The PDK used here is ASAP7 with modified .lib files: the timing, capacitance and power values were changed, while the .lef, .gds and wire RC files are unchanged. All results below are for the modified .lib, and differ from what the original PDK gives.

[config.mk]
export PLATFORM = asap7
export DESIGN_NAME = ex_stage
export DESIGN_NICKNAME = d
export VERILOG_FILES = /design/src/rtl/ex_stage_pkg.sv /design/src/rtl/ex_muldiv.sv /design/src/rtl/ex_stage.sv
export SDC_FILE = /design/constraint.sdc
export NUM_CORES = 1
export LEC_CHECK = 0
export BUFFER_PORTS_ARGS = -buffer_cell BUFx2_ASAP7_75t_R
export CAP_MARGIN = 0
export CORE_ASPECT_RATIO = 1.1
export CORE_MARGIN = 1.2
export CORE_UTILIZATION = 40
export CORNER = TC
export DETAILED_ROUTE_END_ITERATION = 12
export SLEW_MARGIN = 20
export SYNTH_ARGS = -nofsm -noshare
export SYNTH_HDL_FRONTEND = slang
export SYNTH_SLANG_ARGS = --single-unit
export TC_NLDM_LIB_FILES = /design/modified/asap7sc7p5t_AO_RVT_TT_nldm_211120.lib /design/modified/asap7sc7p5t_INVBUF_RVT_TT_nldm_220122.lib /design/modified/asap7sc7p5t_OA_RVT_TT_nldm_211120.lib /design/modified/asap7sc7p5t_SIMPLE_RVT_TT_nldm_211120.lib /design/modified/asap7sc7p5t_SEQ_RVT_TT_nldm_220123.lib
[constraint.sdc]
# times in ps, capacitances in fF
create_clock -name clk -period 660 [get_ports clk]
set_input_delay 132 -clock clk [delete_from_list [all_inputs] [get_ports clk]]
set_output_delay 132 -clock clk [all_outputs]
set_load 2 [all_outputs]
[src/rtl/ex_stage_pkg.sv]
// Shared encodings for the execute stage: widths, ALU opcodes, exception codes
// and the iterative multiply/divide FSM states.
package ex_stage_pkg;

   localparam int WORD_DATA_W = 32;
   localparam int WORD_ADDR_W = 30;
   localparam int ALU_OP_W    = 4;
   localparam int MEM_OP_W    = 2;
   localparam int CTRL_OP_W   = 2;
   localparam int REG_ADDR_W  = 5;
   localparam int ISA_EXP_W   = 3;
   localparam int MD_STATE_W  = 2;

   localparam logic ENABLE   = 1'b1;
   localparam logic DISABLE  = 1'b0;
   localparam logic ENABLE_  = 1'b0;
   localparam logic DISABLE_ = 1'b1;

   localparam logic [MEM_OP_W-1:0]  MEM_OP_NOP  = '0;
   localparam logic [CTRL_OP_W-1:0] CTRL_OP_NOP = '0;

   localparam logic [ISA_EXP_W-1:0] ISA_EXP_NO_EXP     = 3'd0;
   localparam logic [ISA_EXP_W-1:0] ISA_EXP_EXT_INT    = 3'd1;
   localparam logic [ISA_EXP_W-1:0] ISA_EXP_UNDEF_INSN = 3'd2;
   localparam logic [ISA_EXP_W-1:0] ISA_EXP_OVERFLOW   = 3'd3;

   // MUL/DIVU/REMU occupy previously unused opcode slots
   typedef enum logic [ALU_OP_W-1:0] {
      ALU_OP_NOP  = 4'd0,
      ALU_OP_AND  = 4'd1,
      ALU_OP_OR   = 4'd2,
      ALU_OP_XOR  = 4'd3,
      ALU_OP_ADDS = 4'd4,
      ALU_OP_ADDU = 4'd5,
      ALU_OP_SUBS = 4'd6,
      ALU_OP_SUBU = 4'd7,
      ALU_OP_SHRL = 4'd8,
      ALU_OP_SHLL = 4'd9,
      ALU_OP_MUL  = 4'd10,
      ALU_OP_DIVU = 4'd11,
      ALU_OP_REMU = 4'd12
   } alu_op_e;

   typedef enum logic [MD_STATE_W-1:0] {
      MD_IDLE = 2'd0,
      MD_RUN  = 2'd1,
      MD_DONE = 2'd2
   } md_state_e;

   function automatic logic is_md_op(input logic [ALU_OP_W-1:0] op);
      return (op == ALU_OP_MUL) || (op == ALU_OP_DIVU) || (op == ALU_OP_REMU);
   endfunction

endpackage

[src/rtl/ex_muldiv.sv]
// Iterative unsigned multiply / divide: one shift-add or restoring-subtract
// step per cycle over a {hi,lo} register pair, 32 steps per operation.
module ex_muldiv
   import ex_stage_pkg::*;
#(
   parameter int DATA_W = WORD_DATA_W
)
(
   input  logic                clk,
   input  logic                reset_,
   input  logic                i_start,
   input  logic [ALU_OP_W-1:0] i_op,
   input  logic [DATA_W-1:0]   i_a,
   input  logic [DATA_W-1:0]   i_b,
   input  logic                i_stall,
   input  logic                i_flush,
   output logic                o_busy,
   output logic                o_done,
   output logic [DATA_W-1:0]   o_result
);

   localparam int CNT_W = $clog2(DATA_W);

   md_state_e           r_state;
   logic [CNT_W-1:0]    r_cnt;
   logic [DATA_W-1:0]   r_hi;
   logic [DATA_W-1:0]   r_lo;
   logic [DATA_W-1:0]   r_b;
   logic [ALU_OP_W-1:0] r_op;

   logic [DATA_W:0]     w_add;
   logic [DATA_W:0]     w_sh;
   logic [DATA_W:0]     w_diff;
   logic [DATA_W-1:0]   w_hi_nx;
   logic [DATA_W-1:0]   w_lo_nx;

   assign o_busy   = ((r_state == MD_IDLE) && i_start) || (r_state == MD_RUN);
   assign o_done   = (r_state == MD_DONE);
   assign o_result = (r_op == ALU_OP_REMU) ? r_hi : r_lo;

   // MUL shifts the product right through hi:lo; DIV shifts the quotient in at lo[0]
   always_comb begin
      w_add   = r_lo[0] ? ({1'b0, r_hi} + {1'b0, r_b}) : {1'b0, r_hi};
      w_sh    = {r_hi, r_lo[DATA_W-1]};
      w_diff  = w_sh - {1'b0, r_b};
      w_hi_nx = r_hi;
      w_lo_nx = r_lo;
      if (r_op == ALU_OP_MUL) begin
         w_hi_nx = w_add[DATA_W:1];
         w_lo_nx = {w_add[0], r_lo[DATA_W-1:1]};
      end else begin
         w_hi_nx = w_diff[DATA_W] ? w_sh[DATA_W-1:0] : w_diff[DATA_W-1:0];
         w_lo_nx = {r_lo[DATA_W-2:0], ~w_diff[DATA_W]};
      end
   end

   always_ff @(posedge clk or negedge reset_) begin
      if (!reset_) begin
         r_state <= MD_IDLE;
         r_cnt   <= '0;
      end else begin
         case (r_state)
            MD_IDLE: begin
               if (i_start) begin
                  r_state <= MD_RUN;
                  r_cnt   <= '0;
               end
            end
            MD_RUN: begin
               if (i_flush && !i_stall) begin
                  r_state <= MD_IDLE;
               end else begin
                  r_cnt <= r_cnt + 1'b1;
                  if (r_cnt == CNT_W'(DATA_W - 1)) r_state <= MD_DONE;
               end
            end
            MD_DONE: begin
               if (!i_stall) r_state <= MD_IDLE;
            end
            default: r_state <= MD_IDLE;
         endcase
      end
   end

   always_ff @(posedge clk) begin
      if ((r_state == MD_IDLE) && i_start) begin
         r_hi <= '0;
         r_lo <= i_a;
         r_b  <= i_b;
         r_op <= i_op;
      end else if (r_state == MD_RUN) begin
         r_hi <= w_hi_nx;
         r_lo <= w_lo_nx;
      end
   end

endmodule

[src/rtl/ex_stage.sv]
// Execute stage: single-cycle ALU, optional iterative MUL/DIVU/REMU unit,
// and the EX/MEM pipeline register.
module ex_stage
   import ex_stage_pkg::*;
#(
   parameter int DATA_W = WORD_DATA_W,
   parameter int MD_EN  = 1
)
(
   input  logic                   clk,
   input  logic                   reset_,
   input  logic [WORD_ADDR_W-1:0] IDPC,
   input  logic                   IDEn,
   input  logic [ALU_OP_W-1:0]    IDALUOp,
   input  logic [DATA_W-1:0]      IDALUIn0,
   input  logic [DATA_W-1:0]      IDALUIn1,
   input  logic                   IDBrFlag,
   input  logic [MEM_OP_W-1:0]    IDMemOp,
   input  logic [DATA_W-1:0]      IDMemWrData,
   input  logic [CTRL_OP_W-1:0]   IDCtrlOp,
   input  logic [REG_ADDR_W-1:0]  IDDstAddr,
   input  logic                   IDGPRWE_,
   input  logic [ISA_EXP_W-1:0]   IDExpCode,
   input  logic                   Stall,
   input  logic                   Flush,
   output logic [DATA_W-1:0]      FwdData,
   output logic                   MDBusy,
   output logic [WORD_ADDR_W-1:0] EXPC,
   output logic                   EXEn,
   output logic                   EXBrFlag,
   output logic [MEM_OP_W-1:0]    EXMemOp,
   output logic [DATA_W-1:0]      EXMemWrData,
   output logic [CTRL_OP_W-1:0]   EXCtrlOp,
   output logic [REG_ADDR_W-1:0]  EXDstAddr,
   output logic                   EXGPRWE_,
   output logic [ISA_EXP_W-1:0]   EXExpCode,
   output logic [DATA_W-1:0]      EXOut
);

   alu_op_e               w_op;
   logic [DATA_W-1:0]     w_alu;
   logic                  w_ovf;
   logic                  w_no_exp;
   logic                  w_md_op;
   logic                  w_md_start;
   logic                  w_md_busy;
   logic                  w_md_done;
   logic [DATA_W-1:0]     w_md_result;
   logic                  w_undef;
   logic                  w_local_exp;
   logic [ISA_EXP_W-1:0]  w_exp;

   assign w_op     = alu_op_e'(IDALUOp);
   assign w_no_exp = (IDExpCode == ISA_EXP_NO_EXP);

   always_comb begin
      w_alu = IDALUIn0;
      w_ovf = 1'b0;
      case (w_op)
         ALU_OP_AND:  w_alu = IDALUIn0 & IDALUIn1;
         ALU_OP_OR:   w_alu = IDALUIn0 | IDALUIn1;
         ALU_OP_XOR:  w_alu = IDALUIn0 ^ IDALUIn1;
         ALU_OP_ADDS: begin
            w_alu = IDALUIn0 + IDALUIn1;
            w_ovf = (IDALUIn0[DATA_W-1] == IDALUIn1[DATA_W-1]) &&
                    (w_alu[DATA_W-1] != IDALUIn0[DATA_W-1]);
         end
         ALU_OP_ADDU: w_alu = IDALUIn0 + IDALUIn1;
         ALU_OP_SUBS: begin
            w_alu = IDALUIn0 - IDALUIn1;
            w_ovf = (IDALUIn0[DATA_W-1] != IDALUIn1[DATA_W-1]) &&
                    (w_alu[DATA_W-1] != IDALUIn0[DATA_W-1]);
         end
         ALU_OP_SUBU: w_alu = IDALUIn0 - IDALUIn1;
         ALU_OP_SHRL: w_alu = IDALUIn0 >> IDALUIn1[4:0];
         ALU_OP_SHLL: w_alu = IDALUIn0 << IDALUIn1[4:0];
         ALU_OP_MUL, ALU_OP_DIVU, ALU_OP_REMU: w_alu = '0;
         default:     w_alu = IDALUIn0;
      endcase
   end

   assign w_md_op = IDEn && w_no_exp && is_md_op(IDALUOp);

   // A flush that takes effect this edge must not launch a new iterative op
   generate
      if (MD_EN != 0) begin : g_md
         assign w_md_start = w_md_op && !(Flush && !Stall);
         assign w_undef    = 1'b0;
         ex_muldiv #(.DATA_W(DATA_W)) u_muldiv (
            .clk      (clk),
            .reset_   (reset_),
            .i_start  (w_md_start),
            .i_op     (IDALUOp),
            .i_a      (IDALUIn0),
            .i_b      (IDALUIn1),
            .i_stall  (Stall),
            .i_flush  (Flush),
            .o_busy   (w_md_busy),
            .o_done   (w_md_done),
            .o_result (w_md_result)
         );
      end else begin : g_no_md
         assign w_md_start  = 1'b0;
         assign w_undef     = w_md_op;
         assign w_md_busy   = 1'b0;
         assign w_md_done   = 1'b0;
         assign w_md_result = '0;
      end
   endgenerate

   assign FwdData = w_md_done ? w_md_result : w_alu;
   assign MDBusy  = w_md_busy;

   // Upstream exception code always takes priority over locally raised ones
   assign w_local_exp = w_no_exp && IDEn && (w_ovf || w_undef);
   always_comb begin
      w_exp = IDExpCode;
      if (w_no_exp && IDEn && w_ovf)        w_exp = ISA_EXP_OVERFLOW;
      else if (w_no_exp && IDEn && w_undef) w_exp = ISA_EXP_UNDEF_INSN;
   end

   always_ff @(posedge clk or negedge reset_) begin
      if (!reset_) begin
         EXPC        <= '0;
         EXEn        <= DISABLE;
         EXBrFlag    <= 1'b0;
         EXMemOp     <= MEM_OP_NOP;
         EXMemWrData <= '0;
         EXCtrlOp    <= CTRL_OP_NOP;
         EXDstAddr   <= '0;
         EXGPRWE_    <= DISABLE_;
         EXExpCode   <= ISA_EXP_NO_EXP;
         EXOut       <= '0;
      end else if (!Stall) begin
         if (Flush || w_md_busy) begin
            EXPC        <= '0;
            EXEn        <= DISABLE;
            EXBrFlag    <= 1'b0;
            EXMemOp     <= MEM_OP_NOP;
            EXMemWrData <= '0;
            EXCtrlOp    <= CTRL_OP_NOP;
            EXDstAddr   <= '0;
            EXGPRWE_    <= DISABLE_;
            EXExpCode   <= ISA_EXP_NO_EXP;
            EXOut       <= '0;
         end else begin
            EXPC        <= IDPC;
            EXEn        <= IDEn;
            EXBrFlag    <= IDBrFlag;
            EXMemOp     <= IDMemOp;
            EXMemWrData <= IDMemWrData;
            EXCtrlOp    <= IDCtrlOp;
            EXDstAddr   <= IDDstAddr;
            EXGPRWE_    <= w_local_exp ? DISABLE_ : IDGPRWE_;
            EXExpCode   <= w_exp;
            EXOut       <= FwdData;
         end
      end
   end

endmodule
[asap7_excerpts/config.mk]
# Some lines of asap7/config.mk
# A value set with ?= is a default, which the design's own settings replace.
export DONT_USE_CELLS          = *x1p*_ASAP7* *xp*_ASAP7*
export DONT_USE_CELLS          += SDF* ICG*
export PLACE_DENSITY ?= 0.60
export MIN_ROUTING_LAYER       ?= M2
export MIN_CLK_ROUTING_LAYER   ?= M4
export MAX_ROUTING_LAYER       ?= M7
[asap7_excerpts/tech.lef]
# Some lines of asap7/lef/asap7_tech_1x_201209.lef
LAYER M1
  TYPE ROUTING ;
  DIRECTION VERTICAL ;
  PITCH 0.036 ;
  WIDTH 0.018 ;
END M1
LAYER M2
  TYPE ROUTING ;
  DIRECTION HORIZONTAL ;
  WIDTH 0.018 ;
  PITCH 0.045 0.036 ;
END M2
LAYER M3
  TYPE ROUTING ;
  DIRECTION VERTICAL ;
  PITCH 0.036 ;
  WIDTH 0.018 ;
END M3
LAYER M4
  TYPE ROUTING ;
  DIRECTION HORIZONTAL ;
  PITCH 0.048 ;
  WIDTH 0.024 ;
END M4
LAYER M5
  TYPE ROUTING ;
  DIRECTION VERTICAL ;
  PITCH 0.048 ;
  WIDTH 0.024 ;
END M5
LAYER M6
  TYPE ROUTING ;
  DIRECTION HORIZONTAL ;
  PITCH 0.064 ;
  WIDTH 0.032 ;
END M6
LAYER M7
  TYPE ROUTING ;
  DIRECTION VERTICAL ;
  PITCH 0.064 ;
  WIDTH 0.032 ;
  TYPE ROUTING ;
  DIRECTION VERTICAL ;
END M7
# Some lines of asap7/lef/asap7sc7p5t_28_R_1x_220121a.lef
SITE asap7sc7p5t
  CLASS CORE ;
  SIZE 0.054 BY 0.270 ;
END asap7sc7p5t
[asap7_excerpts/setRC.tcl]
# Some lines of asap7/setRC.tcl
# Resistance in kohm and capacitance in fF, per um of wire. Final timing uses extracted values instead.
set_layer_rc -layer M2 -resistance 4.62311E-02 -capacitance 1.84542E-01
set_layer_rc -layer M3 -resistance 3.63251E-02 -capacitance 1.53955E-01
set_layer_rc -layer M4 -resistance 2.03083E-02 -capacitance 1.89434E-01
set_layer_rc -layer M5 -resistance 1.93005E-02 -capacitance 1.71593E-01
set_layer_rc -layer M6 -resistance 1.18619E-02 -capacitance 1.76146E-01
set_layer_rc -layer M7 -resistance 1.25311E-02 -capacitance 1.47030E-01
set_wire_rc -signal -resistance 3.23151E-02 -capacitance 1.73323E-01
set_wire_rc -clock -resistance 5.13971E-02 -capacitance 1.44549E-01
[asap7_excerpts/modified/cells.lib]
/* Modified .lib (not the original ASAP7 values) */
/* Excerpt of the modified library that the flow read. Cells: for some kinds of gate, the type with
   the most total area after synthesis (run 1). It also covers part of the worst setup path after
   layout (run 1). Delay tables are given for some arcs of that path, cut to the rows and columns
   near its slews and loads. Of an arc's conditions, only those that set its delay on the path are
   kept. The other tables are samples, cut to their first index points. All files have the units and
   conditions of the first. Other cells, attributes and tables are omitted. */
/* /design/modified/asap7sc7p5t_AO_RVT_TT_nldm_211120.lib (modified) */
library (asap7sc7p5t_AO_RVT_TT_nldm_211120) {
  delay_model : table_lookup;
  capacitive_load_unit (1,ff);
  leakage_power_unit : "1pW";
  time_unit : "1ps";
  voltage_unit : "1V";
  nom_voltage : 0.7;
  lu_table_template (delay_template_7x7_x1) {
    variable_1 : input_net_transition;
    variable_2 : total_output_net_capacitance;
  }
  power_lut_template (power_template_7x7_x1) {
    variable_1 : input_transition_time;
    variable_2 : total_output_net_capacitance;
  }
  cell (AO21x1_ASAP7_75t_R) {
    area : 0.08748;
    leakage_power () {
      value : 112.84;
    }
    pin (Y) {
      direction : output;
      function : "(A1 * A2) + (B)";
      timing () {
        related_pin : "B";
        timing_sense : positive_unate;
        timing_type : combinational;
        when : "(!A1 * A2)";
        cell_rise (delay_template_7x7_x1) {
          index_1 ("5, 10");
          index_2 ("0.72, 1.44");
          values ( \
            "8.52587, 10.4384", \
            "9.61905, 11.5353" \
          );
        }
      }
      internal_power () {
        related_pin : "B";
        when : "(!A1 * !A2)";
        rise_power (power_template_7x7_x1) {
          index_1 ("5, 10, 20");
          index_2 ("0.72, 1.44");
          values ( \
            "0.113201, 0.117741", \
            "0.108541, 0.112825", \
            "0.103976, 0.107587" \
          );
        }
      }
    }
    pin (A1) {
      direction : input;
      capacitance : 0.611627;
      rise_capacitance : 0.611627;
      fall_capacitance : 0.602227;
    }
    pin (A2) {
      direction : input;
      capacitance : 0.627022;
      rise_capacitance : 0.627022;
      fall_capacitance : 0.626571;
    }
    pin (B) {
      direction : input;
      capacitance : 0.627811;
      rise_capacitance : 0.620961;
      fall_capacitance : 0.627811;
    }
  }
  cell (AO221x1_ASAP7_75t_R) {
    area : 0.1458;
    pin (Y) {
      direction : output;
      function : "(A1 * A2) + (B1 * B2) + (C)";
      timing () {
        related_pin : "B1";
        timing_sense : positive_unate;
        timing_type : combinational;
        when : "(A1 * !A2 * B2 * !C)";
        cell_rise (delay_template_7x7_x1) {
          index_1 ("5, 10");
          index_2 ("0.72, 1.44, 2.88");
          values ( \
            "14.2906, 16.617, 20.6232", \
            "15.1769, 17.4989, 21.5037" \
          );
        }
      }
    }
    pin (A1) {
      direction : input;
      capacitance : 0.519101;
      rise_capacitance : 0.511413;
      fall_capacitance : 0.519101;
    }
    pin (A2) {
      direction : input;
      capacitance : 0.481367;
      rise_capacitance : 0.478931;
      fall_capacitance : 0.481367;
    }
    pin (B1) {
      direction : input;
      capacitance : 0.56962;
      rise_capacitance : 0.56941;
      fall_capacitance : 0.56962;
    }
    pin (B2) {
      direction : input;
      capacitance : 0.533449;
      rise_capacitance : 0.533449;
      fall_capacitance : 0.527346;
    }
    pin (C) {
      direction : input;
      capacitance : 0.529824;
      rise_capacitance : 0.522777;
      fall_capacitance : 0.529824;
    }
  }
}
/* /design/modified/asap7sc7p5t_INVBUF_RVT_TT_nldm_220122.lib (modified) */
library (asap7sc7p5t_INVBUF_RVT_TT_nldm_211120) {
  lu_table_template (delay_template_7x7_x1) {
    variable_1 : input_net_transition;
    variable_2 : total_output_net_capacitance;
  }
  cell (BUFx2_ASAP7_75t_R) {
    area : 0.0729;
    leakage_power () {
      value : 208.732;
    }
    pin (Y) {
      direction : output;
      function : "A";
      timing () {
        related_pin : "A";
        timing_sense : positive_unate;
        timing_type : combinational;
        cell_rise (delay_template_7x7_x1) {
          index_1 ("10, 20");
          index_2 ("1.44, 2.88, 5.76");
          values ( \
            "10.7948, 12.6673, 16.1771", \
            "12.6584, 14.5435, 17.975" \
          );
        }
      }
    }
    pin (A) {
      direction : input;
      capacitance : 0.470166;
      rise_capacitance : 0.470166;
      fall_capacitance : 0.470122;
    }
  }
  cell (INVx1_ASAP7_75t_R) {
    area : 0.04374;
    leakage_power () {
      value : 95.667;
    }
    pin (Y) {
      direction : output;
      function : "!A";
      timing () {
        related_pin : "A";
        timing_sense : negative_unate;
        timing_type : combinational;
        cell_rise (delay_template_7x7_x1) {
          index_1 ("20, 40, 80");
          index_2 ("0.72, 1.44, 2.88, 5.76, 11.52, 23.04");
          values ( \
            "11.5932, 15.2686, 21.1646, 32.4575, 55.0418, 100.506", \
            "15.6899, 20.6986, 28.2361, 39.9619, 62.513, 107.798", \
            "21.0838, 28.1233, 38.7407, 54.3196, 77.9532, 123.03" \
          );
        }
      }
    }
    pin (A) {
      direction : input;
      capacitance : 0.564134;
      rise_capacitance : 0.564134;
      fall_capacitance : 0.563879;
    }
  }
}
/* /design/modified/asap7sc7p5t_OA_RVT_TT_nldm_211120.lib (modified) */
library (asap7sc7p5t_OA_RVT_TT_nldm_211120) {
  lu_table_template (delay_template_7x7_x1) {
    variable_1 : input_net_transition;
    variable_2 : total_output_net_capacitance;
  }
  cell (OA211x2_ASAP7_75t_R) {
    area : 0.11664;
    leakage_power () {
      value : 169.537;
    }
    pin (Y) {
      direction : output;
      function : "(A1 * B * C) + (A2 * B * C)";
      timing () {
        related_pin : "C";
        timing_sense : positive_unate;
        timing_type : combinational;
        when : "(A1 * A2 * B)";
        cell_fall (delay_template_7x7_x1) {
          index_1 ("10, 20");
          index_2 ("1.44, 2.88, 5.76");
          values ( \
            "23.1887, 25.6358, 29.4999", \
            "25.2624, 27.7069, 31.553" \
          );
        }
      }
    }
    pin (A1) {
      direction : input;
      capacitance : 0.512497;
      rise_capacitance : 0.507279;
      fall_capacitance : 0.512497;
    }
    pin (A2) {
      direction : input;
      capacitance : 0.542753;
      rise_capacitance : 0.542484;
      fall_capacitance : 0.542753;
    }
    pin (B) {
      direction : input;
      capacitance : 0.413503;
      rise_capacitance : 0.413503;
      fall_capacitance : 0.406926;
    }
    pin (C) {
      direction : input;
      capacitance : 0.424677;
      rise_capacitance : 0.424677;
      fall_capacitance : 0.415649;
    }
  }
}
/* /design/modified/asap7sc7p5t_SIMPLE_RVT_TT_nldm_211120.lib (modified) */
library (asap7sc7p5t_SIMPLE_RVT_TT_nldm_211120) {
  lu_table_template (delay_template_7x7_x1) {
    variable_1 : input_net_transition;
    variable_2 : total_output_net_capacitance;
  }
  power_lut_template (power_template_7x7_x1) {
    variable_1 : input_transition_time;
    variable_2 : total_output_net_capacitance;
  }
  cell (AND2x2_ASAP7_75t_R) {
    area : 0.08748;
    leakage_power () {
      value : 133.31;
    }
    pin (Y) {
      direction : output;
      function : "(A * B)";
      timing () {
        related_pin : "B";
        timing_sense : positive_unate;
        timing_type : combinational;
        cell_rise (delay_template_7x7_x1) {
          index_1 ("20, 40");
          index_2 ("1.44, 2.88");
          values ( \
            "14.695, 16.878", \
            "17.8032, 20.0397" \
          );
        }
      }
      internal_power () {
        related_pin : "B";
        rise_power (power_template_7x7_x1) {
          index_1 ("5, 10, 20");
          index_2 ("1.44, 2.88");
          values ( \
            "0.215369, 0.22512", \
            "0.211209, 0.220853", \
            "0.203716, 0.209313" \
          );
        }
      }
    }
    pin (A) {
      direction : input;
      capacitance : 0.425327;
      rise_capacitance : 0.425327;
      fall_capacitance : 0.413691;
    }
    pin (B) {
      direction : input;
      capacitance : 0.463163;
      rise_capacitance : 0.462902;
      fall_capacitance : 0.463163;
    }
  }
  cell (MAJx2_ASAP7_75t_R) {
    area : 0.13122;
    leakage_power () {
      value : 381.484;
    }
    pin (Y) {
      direction : output;
      function : "(A * B) + (A * C) + (B * C)";
      timing () {
        related_pin : "A";
        timing_sense : positive_unate;
        timing_type : combinational;
        cell_rise (delay_template_7x7_x1) {
          index_1 ("5, 10");
          index_2 ("1.44, 2.88");
          values ( \
            "15.7007, 18.4867", \
            "16.7694, 19.5499" \
          );
        }
      }
    }
    pin (A) {
      direction : input;
      capacitance : 0.60957;
      rise_capacitance : 0.609199;
      fall_capacitance : 0.60957;
    }
    pin (B) {
      direction : input;
      capacitance : 1.15026;
      rise_capacitance : 1.14115;
      fall_capacitance : 1.15026;
    }
    pin (C) {
      direction : input;
      capacitance : 0.97819;
      rise_capacitance : 0.97819;
      fall_capacitance : 0.977342;
    }
  }
  cell (NAND2x1_ASAP7_75t_R) {
    area : 0.08748;
    leakage_power () {
      value : 157.837;
    }
    pin (Y) {
      direction : output;
      function : "(!A) + (!B)";
      timing () {
        related_pin : "A";
        timing_sense : negative_unate;
        timing_type : combinational;
        cell_rise (delay_template_7x7_x1) {
          index_1 ("5, 10, 20");
          index_2 ("0.72, 1.44");
          values ( \
            "9.13185, 11.7403", \
            "10.6414, 13.3355", \
            "13.8606, 16.504" \
          );
        }
      }
    }
    pin (A) {
      direction : input;
      capacitance : 0.752539;
      rise_capacitance : 0.752539;
      fall_capacitance : 0.725018;
    }
    pin (B) {
      direction : input;
      capacitance : 0.752652;
      rise_capacitance : 0.751521;
      fall_capacitance : 0.752652;
    }
  }
  cell (NOR2x1_ASAP7_75t_R) {
    area : 0.08748;
    leakage_power () {
      value : 110.785;
    }
    pin (Y) {
      direction : output;
      function : "(!A * !B)";
      timing () {
        related_pin : "A";
        timing_sense : negative_unate;
        timing_type : combinational;
        cell_rise (delay_template_7x7_x1) {
          index_1 ("5, 10");
          index_2 ("0.72, 1.44");
          values ( \
            "5.60268, 7.29635", \
            "6.51035, 8.2174" \
          );
        }
      }
    }
    pin (A) {
      direction : input;
      capacitance : 1.02139;
      rise_capacitance : 0.983018;
      fall_capacitance : 1.02139;
    }
    pin (B) {
      direction : input;
      capacitance : 1.03752;
      rise_capacitance : 1.03752;
      fall_capacitance : 1.035;
    }
  }
  cell (OR3x1_ASAP7_75t_R) {
    area : 0.08748;
    leakage_power () {
      value : 99.7744;
    }
    pin (Y) {
      direction : output;
      function : "(A) + (B) + (C)";
      timing () {
        related_pin : "A";
        timing_sense : positive_unate;
        timing_type : combinational;
        cell_rise (delay_template_7x7_x1) {
          index_1 ("5, 10");
          index_2 ("0.72, 1.44, 2.88");
          values ( \
            "9.97853, 12.2737, 16.6355", \
            "11.2353, 13.5262, 17.8948" \
          );
        }
      }
    }
    pin (A) {
      direction : input;
      capacitance : 0.479122;
      rise_capacitance : 0.479122;
      fall_capacitance : 0.477424;
    }
    pin (B) {
      direction : input;
      capacitance : 0.44798;
      rise_capacitance : 0.438812;
      fall_capacitance : 0.44798;
    }
    pin (C) {
      direction : input;
      capacitance : 0.448212;
      rise_capacitance : 0.438188;
      fall_capacitance : 0.448212;
    }
  }
  cell (TIEHIx1_ASAP7_75t_R) {
    area : 0.04374;
    leakage_power () {
      value : 1.14865;
    }
    pin (H) {
      direction : output;
      function : "1";
    }
  }
  cell (XNOR2x2_ASAP7_75t_R) {
    area : 0.16038;
    leakage_power () {
      value : 432.863;
    }
    pin (Y) {
      direction : output;
      function : "(A * B) + (!A * !B)";
      timing () {
        related_pin : "A";
        timing_sense : positive_unate;
        timing_type : combinational;
        when : "B";
        cell_rise (delay_template_7x7_x1) {
          index_1 ("5, 10");
          index_2 ("1.44, 2.88, 5.76");
          values ( \
            "15.6409, 18.2805, 22.8136", \
            "16.4655, 19.1048, 23.6388" \
          );
        }
      }
    }
    pin (A) {
      direction : input;
      capacitance : 0.914296;
      rise_capacitance : 0.910289;
      fall_capacitance : 0.914296;
    }
    pin (B) {
      direction : input;
      capacitance : 0.883927;
      rise_capacitance : 0.883927;
      fall_capacitance : 0.785624;
    }
  }
}
/* /design/modified/asap7sc7p5t_SEQ_RVT_TT_nldm_220123.lib (modified) */
library (asap7sc7p5t_SEQ_RVT_TT_nldm_220123) {
  lu_table_template (delay_template_7x7) {
    variable_1 : input_net_transition;
    variable_2 : total_output_net_capacitance;
  }
  power_lut_template (passive_power_template_7x1) {
    variable_1 : input_transition_time;
  }
  cell (DFFASRHQNx1_ASAP7_75t_R) {
    area : 0.37908;
    leakage_power () {
      value : 554.026;
    }
    pin (QN) {
      direction : output;
      function : "IQN";
      timing () {
        related_pin : "CLK";
        timing_sense : non_unate;
        timing_type : rising_edge;
        cell_rise (delay_template_7x7) {
          index_1 ("5, 10");
          index_2 ("0.72, 1.44");
          values ( \
            "29.233, 32.1894", \
            "30.2161, 33.1715" \
          );
        }
      }
    }
    pin (CLK) {
      direction : input;
      capacitance : 0.449012;
      rise_capacitance : 0.449012;
      fall_capacitance : 0.447263;
      internal_power () {
        when : "(!D * !RESETN * !SETN * !QN)";
        rise_power (passive_power_template_7x1) {
          index_1 ("5, 10");
          values ( \
            "0.293715, 0.290519" \
          );
        }
      }
    }
    pin (D) {
      direction : input;
      capacitance : 0.544829;
      rise_capacitance : 0.544829;
      fall_capacitance : 0.541992;
    }
    pin (RESETN) {
      direction : input;
      capacitance : 0.717596;
      rise_capacitance : 0.717596;
      fall_capacitance : 0.715204;
    }
    pin (SETN) {
      direction : input;
      capacitance : 1.04707;
      rise_capacitance : 1.04492;
      fall_capacitance : 1.04707;
    }
    ff (IQN,IQNN) {
      clear : "!SETN";
      clocked_on : "CLK";
      next_state : "!D";
      preset : "!RESETN";
    }
  }
}
The following results are with the modified .lib, not the original.
======== Use of the excerpt's cells after synthesis (run 1) ========
cells by type
  library cell                   count  area (um2)
  DFFASRHQNx1                    116    43.973
  AO21x1                         321    28.081
  AND2x2                         274    23.970
  OA211x2                        202    23.561
  XNOR2x2                        137    21.972
  BUFx2                          249    18.152
  NAND2x1                        202    17.671
  INVx1                          306    13.384
  AO221x1                        85     12.393
  MAJx2                          88     11.547
  NOR2x1                         88     7.698
  OR3x1                          81     7.086
  TIEHIx1                        1      0.044
  types not in the excerpt (44)  1072   151.311
  all cells                      3222   380.844

======== Slew, load and delay along the final worst setup path (run 1) ========
With extracted wires. A load is pins plus wire; the timer also models wire resistance, so a delay can differ from the table's value at that load.
launch
  path type ............................... in2out
  input arrival ........................... 132.0 ps
arc by arc
  library cell  arc      edges         wire delay to the input (ps)  slew at the input (ps)  output load (fF)  arc delay (ps)
  BUFx2         A to Y   fall to fall  0.6                           1.9                     15.88             21.3
  INVx1         A to Y   fall to rise  6.1                           41.0                    10.30             57.2
  AND3x1        A to Y   rise to rise  2.7                           98.8                    12.72             53.5
  BUFx3         A to Y   rise to rise  0.6                           75.6                    15.24             25.8
  AND2x2        B to Y   rise to rise  5.6                           35.6                    0.71              16.0
  AO21x1        B to Y   rise to rise  0.1                           5.7                     0.60              8.4
  AO221x1       B1 to Y  rise to rise  0.0                           7.7                     1.44              17.0
  AOI221x1      C to Y   rise to fall  0.2                           13.2                    0.56              7.4
  OA211x2       C to Y   fall to fall  0.1                           19.3                    0.74              23.9
  AO21x1        B to Y   fall to fall  0.1                           7.8                     4.67              21.1
  INVx1         A to Y   fall to rise  2.2                           25.8                    0.93              13.9
  BUFx2         A to Y   rise to rise  0.1                           15.4                    2.25              12.8
at the end point
  data arrival time ....................... 428.8 ps
  data required time ...................... 528.0 ps
  setup slack ............................. 99.2 ps

The following results are with the modified .lib, not the original.
==> flow_summary.toml, run 1 <==
[cts]
cts_resized = 0
cts_htree_levels = 1
cts_hold_buf = 0
root_buffer = "BUFx8"
clk_pin_slew_ps = 9
post-cts-setup-buffers = 0
cts_tree = "built"
numCtsBuffers = 17
clockBufferDepth = 3
clock_latency_ps = 50
clock_sinks = 216

[final_layout]
final_util_pct = 42.7
regArea_um2 = 73.1
drive_gt1_share_pct = 42.8
syn2layout_area_growth_pct = 5.76
num_antenna_cells = 0
nFillCells = 5063
stdcell_count = 3692
multi_input_area_um2 = 271
fin_area_um2 = 403
nets = 3536

[die]
start_util_pct = 40.4
fp.coreArea_um2 = 944
die_h_um = 34.8
die_x_um = 31.8
dieArea_um2 = 1110
rows = 119
io_pins = 291

[timing]
rsz0062_at_grt = "false"
fin_ws_ps = 99.2
hold_viol_final = 0
setup_viol = 0
finalCritPeriodShare_pct = 85.0
tightest_slew_ps = 233
setup-tns-final_ps = 0
fin_crit_ps = 561
hold-worst-slack_ps = 30.9
fmax_mhz = 1780
finalClockSkew_ps = 6.22
final_max_slew_viol_count = 0
slew_headroom_pct = 27.2

[min_path]
hold_path.class = "register to register"
holdPathStages = 1
holdPathEnd = "EXOut[26]"
min-delay-start = "EXOut[26]"

[synth]
yosysWarnings = 1
netlist_top_cells_count = "321 x AO21x1, 306 x INVx1, 274 x AND2x2"
synthTopCellsByArea = "DFFASRHQNx1 12%, DFFHQNx1 7.7%, AO21x1 7.4%"
ys_seq_area_share_pct = 19.2
synth.distinct_cells = 57
yosysTopAreaCell = "DFFASRHQNx1"
yosys.area.top_type_share_pct = 11.5
synthArstFlopShare_pct = 53.7
synth_flop_cell = "DFFASRHQNx1"
syn_area_um2 = 381
synthCells = 3222
yosys_register_bits = 216
syn_area_per_cell_um2 = 0.118
synth.most_common_cell = "AO21x1"

[worst_setup_path]
worstSetupEndpointType = "output pin"
r2r_slack_ps = 286
rr_worst_depth = 10
r2r_end = "g_md.u_muldiv.r_hi[7]"
worstPathRequired_ps = 528
crit_arrival_ps = 429
cp-start-kind = "input port"
path_max_fanout = 19
rr_startpoint = "g_md.u_muldiv.r_hi[23]"
crit_type = "input port to output pin"

[power]
p_seq_share_pct = 24.8
pwr-share-comb_pct = 61.1
p_per_area_nw_per_um2 = 6740
p_int_mw = 1.57
p_sw_mw = 1.15
switching_share_pct = 42.3
finalPower_mw = 2.71
leakage_nw = 419
ir_worst_vdd_mv = 2.96
pwr-share-clk_pct = 14.1

[global_route]
grt_usage_pct = 12.9
grt-ovfl-total = 0
grt_pass1_wl_um = 17500
grt_pass1_vias = 27827
grt_max_degree = 102

[place]
place_hpwl_um = 9660
dpl_worst_slack_ps = 110
dpl-instance-area_um2 = 396
io_buffers = 290
dp_cells = 3661
place_congestion = 0.669

[routing]
drtIter0Drc = 898
drt-m2-wl_um = 4530
dr_wl_m4_um = 1390
firstDrtPassIters = 4
route.antenna.remaining_nets = 0
top_layer = "M5"
vias = 32857
route.m3.wl_um = 5900
wirelength_um = 12500
wl_per_cell_um = 3.39
vias_per_cell = 8.90
drc = 0

[run_status]
outcome = "finished clean"

[run]
cap_viol_max_count = 0
==> how the worst max path moves through the flow <==
| stage | cells after the start | end | slack, ps | startpoint |
|---|---|---|---|---|
| finish | 12 | FwdData[8] | 99 | IDALUOp[1] |
| CTS | 14 | FwdData[30] | 109 | IDALUIn1[0] |
| global placement | 14 | FwdData[30] | 111 | IDALUIn1[0] |
| detailed placement | 14 | FwdData[30] | 110 | IDALUIn1[0] |
| global route | 14 | FwdData[30] | 97 | IDALUIn1[0] |
| floorplan | 14 | FwdData[24] | 155 | IDALUIn1[0] |
==> final cells by class <==
| cell class | instances | share of cell area (%) |
|---|---|---|
| inverter | 314 | 3.45 |
| clock buffer | 24 | 1.40 |
| tie | 116 | 1.26 |
| multi-input combinational | 2395 | 67.3 |
| timing repair buffer | 323 | 6.07 |
| tap | 298 | 2.16 |
| sequential | 216 | 18.2 |
| clock inverter | 6 | 0.243 |
==> registers in the layout, indices dropped and copies added, names as in the netlist <==
| register | flops |
|---|---|
| EXOut | 32 |
| g_md.u_muldiv.r_state | 2 |
| g_md.u_muldiv.r_op | 4 |
| g_md.u_muldiv.r_lo | 32 |
| g_md.u_muldiv.r_b | 32 |
| EXMemOp | 2 |
| EXExpCode | 3 |
| EXMemWrData | 32 |
| g_md.u_muldiv.r_hi | 32 |
| EXDstAddr | 5 |
| g_md.u_muldiv.r_cnt | 5 |
| EXCtrlOp | 2 |
| EXPC | 30 |
| EXBrFlag | 1 |
| EXGPRWE_ | 1 |
| EXEn | 1 |
==> critical path, stage by stage <==
cell	delay [ps]
BUFx2	21
INVx1	57
AND3x1	53
BUFx3	26
AND2x2	16
AO21x1	8
AO221x1	17
AOI221x1	7
OA211x2	24
AO21x1	21
INVx1	14
BUFx2	13
==> power by group through the flow <==
stage	sequential, mW	clock [mW]	combinational [mW]
5_1_grt	0.680	0.397	1.73
3_5_place_dp	0.675	0	1.65
4_1_cts	0.671	0.385	1.65
3_3_place_gp	0.676	0	1.64
6_report	0.672	0.382	1.66
2_1_floorplan	0.559	0	1.58
==> cells by family after synthesis <==
logic type	after synthesis	synth area share (%)
fa+ha+maj	92	3.25
flops	216	19.2
buf+inv	610	9.65
xor+xnor	215	9.08
other cells	1	0.0115
compound gates	1190	37.4
simple gates	898	21.4
==> metal layers <==
layer,up-vias,track usage [%]
M7,-,0
M6,0,0
M5,0,3.90
M4,419,3.15
M3,2407,25.8
M2,18360,30.0
M1,11671,-
==> cells in the final DEF (no fill, tap or decap), drive strengths merged, types with 10 or more instances in the layout <==
cell,synthesis,routed
OA33,15,15
NOR2,88,88
OA31,17,17
INV,314,318
AOI221,12,12
OR2,59,59
NAND2,204,204
OAI21,56,56
DFFHQN,100,100
OR4,32,32
AO22,118,118
OR3,81,81
NAND3,10,10
AND3,92,92
AND2,274,274
OA21,162,162
AND4,40,40
XOR2,71,71
AOI211,32,32
OA22,16,16
AO221,86,86
BUF,296,347
OAI22,14,14
OA211,202,202
XNOR2,144,144
AO31,17,17
MAJ,88,88
AOI21,45,45
AO32,28,28
AO21,322,322
TIEHI,1,116
AO211,13,13
DFFASRHQN,116,116
AOI22,25,25
No activity file was read; power rests on OpenSTA's default activity.
==> run 2: changes to the inputs <==
--- a/config.mk
+++ b/config.mk
@@ -5,6 +5,7 @@
 export SDC_FILE = /design/constraint.sdc
 export NUM_CORES = 1
 export LEC_CHECK = 0
+export ABC_AREA = 1
 export BUFFER_PORTS_ARGS = -buffer_cell BUFx2_ASAP7_75t_R
 export CAP_MARGIN = 0
 export CORE_ASPECT_RATIO = 1.1
==> constraint.sdc (replaced) <==
# times in ps, capacitances in fF
create_clock -name clk -period 580 [get_ports clk]
set_input_delay 116 -clock clk [delete_from_list [all_inputs] [get_ports clk]]
set_output_delay 116 -clock clk [all_outputs]
set_load 2 [all_outputs]
The following results are with the modified .lib, not the original.
==> run 2 against run 1 <==
Non-clock buffer count is 10 higher. Hold slack improved by 0.31 ps. Die area is 0.56% higher. Critical endpoint is now FwdData[23]. Sequential cell count unchanged. Power grew 22%. Sequential share of layout area decreased by 0.27 points. First-iteration DRC count down 23%. Cell area rose by 1.5%. Clock power rose by 12%.
==> flow_summary.toml, run 2 <==
[run_status]
outcome = "finished clean"

[power]
p_seq_share_pct = 22.3
pwr-share-comb_pct = 64.8
ir_worst_vdd_mv = 2.90
leakage_nw = 422
p_per_area_nw_per_um2 = 8120
p_int_mw = 1.72
switching_share_pct = 48.2
pwr-share-clk_pct = 12.9
p_sw_mw = 1.60

[global_route]
grt_pass1_vias = 28230
grt-ovfl-total = 0
grt_max_degree = 88
grt_usage_pct = 13.2
grt_pass1_wl_um = 17900

[final_layout]
syn2layout_area_growth_pct = 6.71
fin_area_um2 = 409
final_common_cell = "AO21x1"
final_cell_mix = "475 x AO21x1, 431 x INVx1, 369 x NOR2x1, 292 x AND2x2, 291 x OAI21x1"
nets = 3888
num_antenna_cells = 0
drive_gt1_share_pct = 28.2

[die]
start_util_pct = 40.5
fp.coreArea_um2 = 946
die_x_um = 31.9
dieArea_um2 = 1110
rows = 119
die_h_um = 34.9
io_pins = 291

[cts]
numCtsBuffers = 16
cts_htree_levels = 1
post-cts-setup-buffers = 0
clock_sinks = 216
cts_tree = "built"
cts_resized = 0
clk_pin_slew_ps = 9
cts_hold_buf = 0
clock_latency_ps = 51
root_buffer = "BUFx8"
clockBufferDepth = 3

[synth]
syn_area_um2 = 383
syn_area_per_cell_um2 = 0.109
synthTopCellsByArea = "DFFASRHQNx1 11%, AO21x1 11%, OAI21x1 8.9%"
synthArstFlopShare_pct = 53.7
yosys.area.top_type_share_pct = 11.5
yosysWarnings = 1
netlist_top_cells_count = "475 x AO21x1, 435 x INVx1, 369 x NOR2x1"
yosys_register_bits = 216
synthCells = 3521
synth.distinct_cells = 46
synth.most_common_cell = "AO21x1"
synth_flop_cell = "DFFASRHQNx1"
ys_seq_area_share_pct = 19.1
yosysTopAreaCell = "DFFASRHQNx1"

[place]
place_hpwl_um = 10300
io_buffers = 290
dpl_worst_slack_ps = 86.7
dpl-instance-area_um2 = 403
place_congestion = 0.687

[routing]
vias = 32302
route.antenna.remaining_nets = 0
drc = 0
vias_per_cell = 7.99
wirelength_um = 12600
wl_per_cell_um = 3.12
drtIter0Drc = 693
firstDrtPassIters = 5

[timing]
fmax_mhz = 1970
setup_viol = 0
finalCritPeriodShare_pct = 87.3
setup-tns-final_ps = 0
slew_headroom_pct = 29.1
final_max_slew_viol_count = 0
finalClockSkew_ps = 8.49
tightest_slew_ps = 227
fin_crit_ps = 506
rsz0062_at_grt = "false"
fin_ws_ps = 73.5
hold_viol_final = 0

[worst_setup_path]
path_delay_family = "simple AND/OR/NAND/NOR gates"
rr_worst_depth = 13
cp-startpoint = "IDALUIn1[0]"
path_max_fanout = 31
crit_end = "FwdData[23]"
r2r_end = "g_md.u_muldiv.r_hi[25]"
crit_type = "input port to output pin"
r2r_slack_ps = 232
crit_arrival_ps = 390
cp-start-kind = "input port"
slowest_delay_ps = 32
worstSetupEndpointType = "output pin"
critPathBufInv = 4
worstPathRequired_ps = 464
crit_chain = "BUFx2, BUFx3, NAND2x1, OAI21x1, AND2x2, AO21x1, AND2x2, AO21x1, NAND2x1, OAI21x1, NOR3x1, OAI21x1, OAI21x1, INVx2, BUFx2"
path_depth = 15
critPathSlowestCell = "NAND2x1"
rr_startpoint = "g_md.u_muldiv.r_b[0]"
cp_common_cell = "OAI21x1"

[run]
cap_viol_max_count = 0

[min_path]
hold_path.class = "register to register"
holdPathStages = 1
-- run 2: per-layer routing --
metal  vias to the layer above  GRT usage [%]  wire length [um]
M1                       11905              -                 -
M2                       17856           29.0              4360
M3                        2130           27.8              6280
M4                         405           2.64              1260
M5                           4           4.42               694
M6                           2         0.0334                 9
M7                           -          0.104                11
-- run 2: logic make-up after synthesis --
group	Yosys count	share of synthesized area (%)
xor+xnor	151	6.36
fa+ha+maj	9	0.384
compound gates	1358	38.4
simple gates	1061	25.1
buf+inv	725	10.7
other cells	1	0.0114
flops	216	19.1
-- run 2: power groups by stage --
stage               sequential (mW)  clock [mW]  combinational [mW]
CTS                           0.740       0.432                2.15
detailed placement            0.746           0                2.14
floorplan                     0.645           0                2.03
finish                        0.740       0.427                2.15
global route                  0.748       0.445                2.25
global placement              0.745           0                2.14
-- run 2: layout make-up --
class	count	area (um^2)
Multi-Input combinational cell	2579	269
Inverter	473	21.4
Fill cell	5326	537
Tie cell	116	5.07
Tap cell	298	8.69
Timing Repair Buffer	333	25.3
Clock inverter	10	1.11
Sequential cell	216	73.1
Clock buffer	18	5.13
-- run 2: worst min path at each step --
stage,endpoint,from,slack (ps)
after CTS,EXOut[5],g_md.u_muldiv.r_lo[5],31
after global placement,g_md.u_muldiv.r_op[3],g_md.u_muldiv.r_op[3],31
after detailed placement,g_md.u_muldiv.r_op[2],g_md.u_muldiv.r_op[2],31
final,g_md.u_muldiv.r_op[2],g_md.u_muldiv.r_op[2],31
after global routing,g_md.u_muldiv.r_op[2],g_md.u_muldiv.r_op[2],33
after floorplan,g_md.u_muldiv.r_op[2],g_md.u_muldiv.r_op[2],30
-- run 2: per-stage QoR --
| stage | std cells | power [mW] | hold slack, ps | util [%] |
|---|---|---|---|---|
| 2_1_floorplan | 3636 | 2.67 | 29.9 | - |
| 3_3_place_gp | 4015 | 2.89 | 30.9 | 42.6 |
| 5_1_grt | 4043 | 3.44 | 32.7 | 43.2 |
| 4_1_cts | 4043 | 3.32 | 30.7 | 43.2 |
| 6_report | 4043 | 3.32 | 31.2 | 43.2 |
| 3_5_place_dp | 4015 | 2.89 | 31.2 | 42.6 |
-- run 2: worst register-to-register path: cells and delay by family (launching register included) --
kind                     cells  stage delay (ps)
flip-flops                   1               50
buffers and inverters        1               48
AO/OA/AOI/OAI                7              123
AND/OR/NAND/NOR              4               88
adder cells (fa/ha/maj)      1               31
==> run 3: changes to the inputs <==
--- a/config.mk
+++ b/config.mk
@@ -6,13 +6,13 @@
 export NUM_CORES = 1
 export LEC_CHECK = 0
 export ABC_AREA = 1
-export BUFFER_PORTS_ARGS = -buffer_cell BUFx2_ASAP7_75t_R
 export CAP_MARGIN = 0
-export CORE_ASPECT_RATIO = 1.1
+export CORE_ASPECT_RATIO = 2
 export CORE_MARGIN = 1.2
 export CORE_UTILIZATION = 40
 export CORNER = TC
 export DETAILED_ROUTE_END_ITERATION = 12
+export DONT_BUFFER_PORTS = 1
 export SLEW_MARGIN = 20
 export SYNTH_ARGS = -nofsm -noshare
 export SYNTH_HDL_FRONTEND = slang
The following results are with the modified .lib, not the original.
==> run 3 against run 2 <==
First-iteration DRC count fell by 21%. Global-route usage rose by 0.55 points. Sequential power barely moved. Sequential cell count did not move. Die area rose by 0.79%. Largest power group unchanged. Critical path depth fell by 2. Clock power rose by 18%. Sequential share of layout area rose by 0.92 points. Highest routed layer unchanged.
==> flow_summary.toml, run 3 (synthesis gave the netlist of run 2 again) <==
[run_status]
outcome = "finished clean"

[timing]
setup-tns-final_ps = 0
setup_viol = 0
tightest_slew_ps = 315
hold_viol_final = 0
finalCritPeriodShare_pct = 82.4
slew_headroom_pct = 1.72
rsz0062_at_grt = "false"
final_max_slew_viol_count = 0
fmax_mhz = 2090
fin_crit_ps = 478
finalClockSkew_ps = 5.48

[cts]
cts_resized = 0
numCtsBuffers = 14
cts_tree = "built"
root_buffer = "BUFx16f"
clock_latency_ps = 45
clock_sinks = 216
cts_hold_buf = 0
clk_pin_slew_ps = 9
clockBufferDepth = 3
post-cts-setup-buffers = 0
cts_htree_levels = 1

[worst_setup_path]
cp-start-kind = "input port"
crit_arrival_ps = 362
critPathBufInv = 3
path_delay_family = "compound AO/OA/AOI/OAI gates"
critPathSlowestCell = "INVx3"
slowest_delay_ps = 31
crit_chain = "INVx3, BUFx3, NAND2x1, AND3x1, AO21x1, NOR2x1, AO21x1, NAND2x1, AOI21x1, AOI211x1, OAI21x1, OAI21x1, INVx2"
r2r_slack_ps = 238
path_max_fanout = 52
crit_type = "input port to output pin"
worstPathRequired_ps = 464
worstSetupEndpointType = "output pin"

[min_path]
hold_path.class = "register to register"

[die]
die_h_um = 46.2
fp.coreArea_um2 = 948
start_util_pct = 40.4
io_pins = 291
dieArea_um2 = 1120
rows = 161
die_x_um = 24.3

[routing]
wirelength_um = 13300
drt-m2-wl_um = 3660
drc = 0
route.antenna.remaining_nets = 0
drtIter0Drc = 549
vias = 30362
vias_per_cell = 8.07
wl_per_cell_um = 3.53
dr_wl_m4_um = 1310
route.m3.wl_um = 7130
firstDrtPassIters = 5

[power]
ir_worst_vdd_mv = 6.66
p_seq_share_pct = 22.4
p_sw_mw = 1.56
pwr-share-comb_pct = 62.5
leakage_nw = 389
pwr-share-clk_pct = 15.2
p_int_mw = 1.76
p_per_area_nw_per_um2 = 8540
switching_share_pct = 47.1

[final_layout]
num_antenna_cells = 0
drive_gt1_share_pct = 21.8
fin_area_um2 = 389
final_common_cell = "AO21x1"
final_cell_mix = "475 x AO21x1, 431 x INVx1, 369 x NOR2x1, 292 x AND2x2, 291 x OAI21x1"
nets = 3587
syn2layout_area_growth_pct = 1.48

[global_route]
grt_pass1_vias = 27196
grt_max_degree = 117
grt_usage_pct = 13.7
grt_pass1_wl_um = 18200
grt-ovfl-total = 0

[run]
cap_viol_max_count = 0

[place]
place_hpwl_um = 11100
io_buffers = 0
place_congestion = 0.666
dpl-instance-area_um2 = 381
[run 3: changes by cell type in the layout (fill, tap and decap cells not counted)]
cell        previous run  this run
BUFx3                 36        29
CKINVDCx8              0         1
BUFx24                 0        13
INVx5                  2         0
CKINVDCx11             1         0
BUFx8                  3         0
BUFx6f                 7         4
BUFx2                290         2
INVx4                  5         2
BUFx16f               14         4
INVx2                 41        39
[run 3: metal layers]
metal	part of all wire [%]	vias to the layer above	global-route usage, %
M2	28	16887	22.6
M7	0.18	-	0.218
M4	9.9	361	4.50
M5	8.6	4	7.37
M6	0.015	4	0.0277
M3	54	1807	31.6
M1	-	11299	-
[run 3: path summary, 6_finish.rpt]
check,start,endpoint,depth (start not counted)
min in group asynchronous,reset_,EXOut[9],0
worst max register to register,g_md.u_muldiv.r_b[1],g_md.u_muldiv.r_hi[16],13
max in group asynchronous,reset_,g_md.u_muldiv.r_cnt[3],1
worst min register to register,g_md.u_muldiv.r_op[3],g_md.u_muldiv.r_op[3],1
worst max-delay path,IDALUIn1[0],FwdData[20],13
worst min-delay path,g_md.u_muldiv.r_op[3],g_md.u_muldiv.r_op[3],1
[run 3: final cells by class]
cell class | count | area (um^2)
clock buffer | 19 | 6.79
clock inverter | 3 | 0.467
fill | 5168 | 560
inverter | 473 | 21.4
multi-input combinational | 2579 | 269
sequential | 216 | 73.1
tap | 322 | 9.39
tie | 116 | 5.07
timing repair buffer | 34 | 3.56
[run 3: through the flow]
step           power, mW  utilization [%]  setup slack, ps  hold WS (ps)  std cells
3_3_place_gp        2.81             40.2              116          31.1       3739
6_report            3.32             41.0              102          31.3       3762
3_5_place_dp        2.81             40.2              112          31.2       3739
4_1_cts             3.32             41.0              113          31.5       3761
2_1_floorplan       2.67                -              153          29.9       3636
5_1_grt             3.43             41.0             98.3          32.6       3762
[run 3: power by group through the flow]
stage          Clock [mW]  Combinational, mW  Sequential [mW]
2_1_floorplan           0               2.03            0.645
3_3_place_gp            0               2.05            0.751
3_5_place_dp            0               2.06            0.752
4_1_cts             0.506               2.07            0.744
5_1_grt             0.520               2.16            0.750
6_report            0.504               2.07            0.743
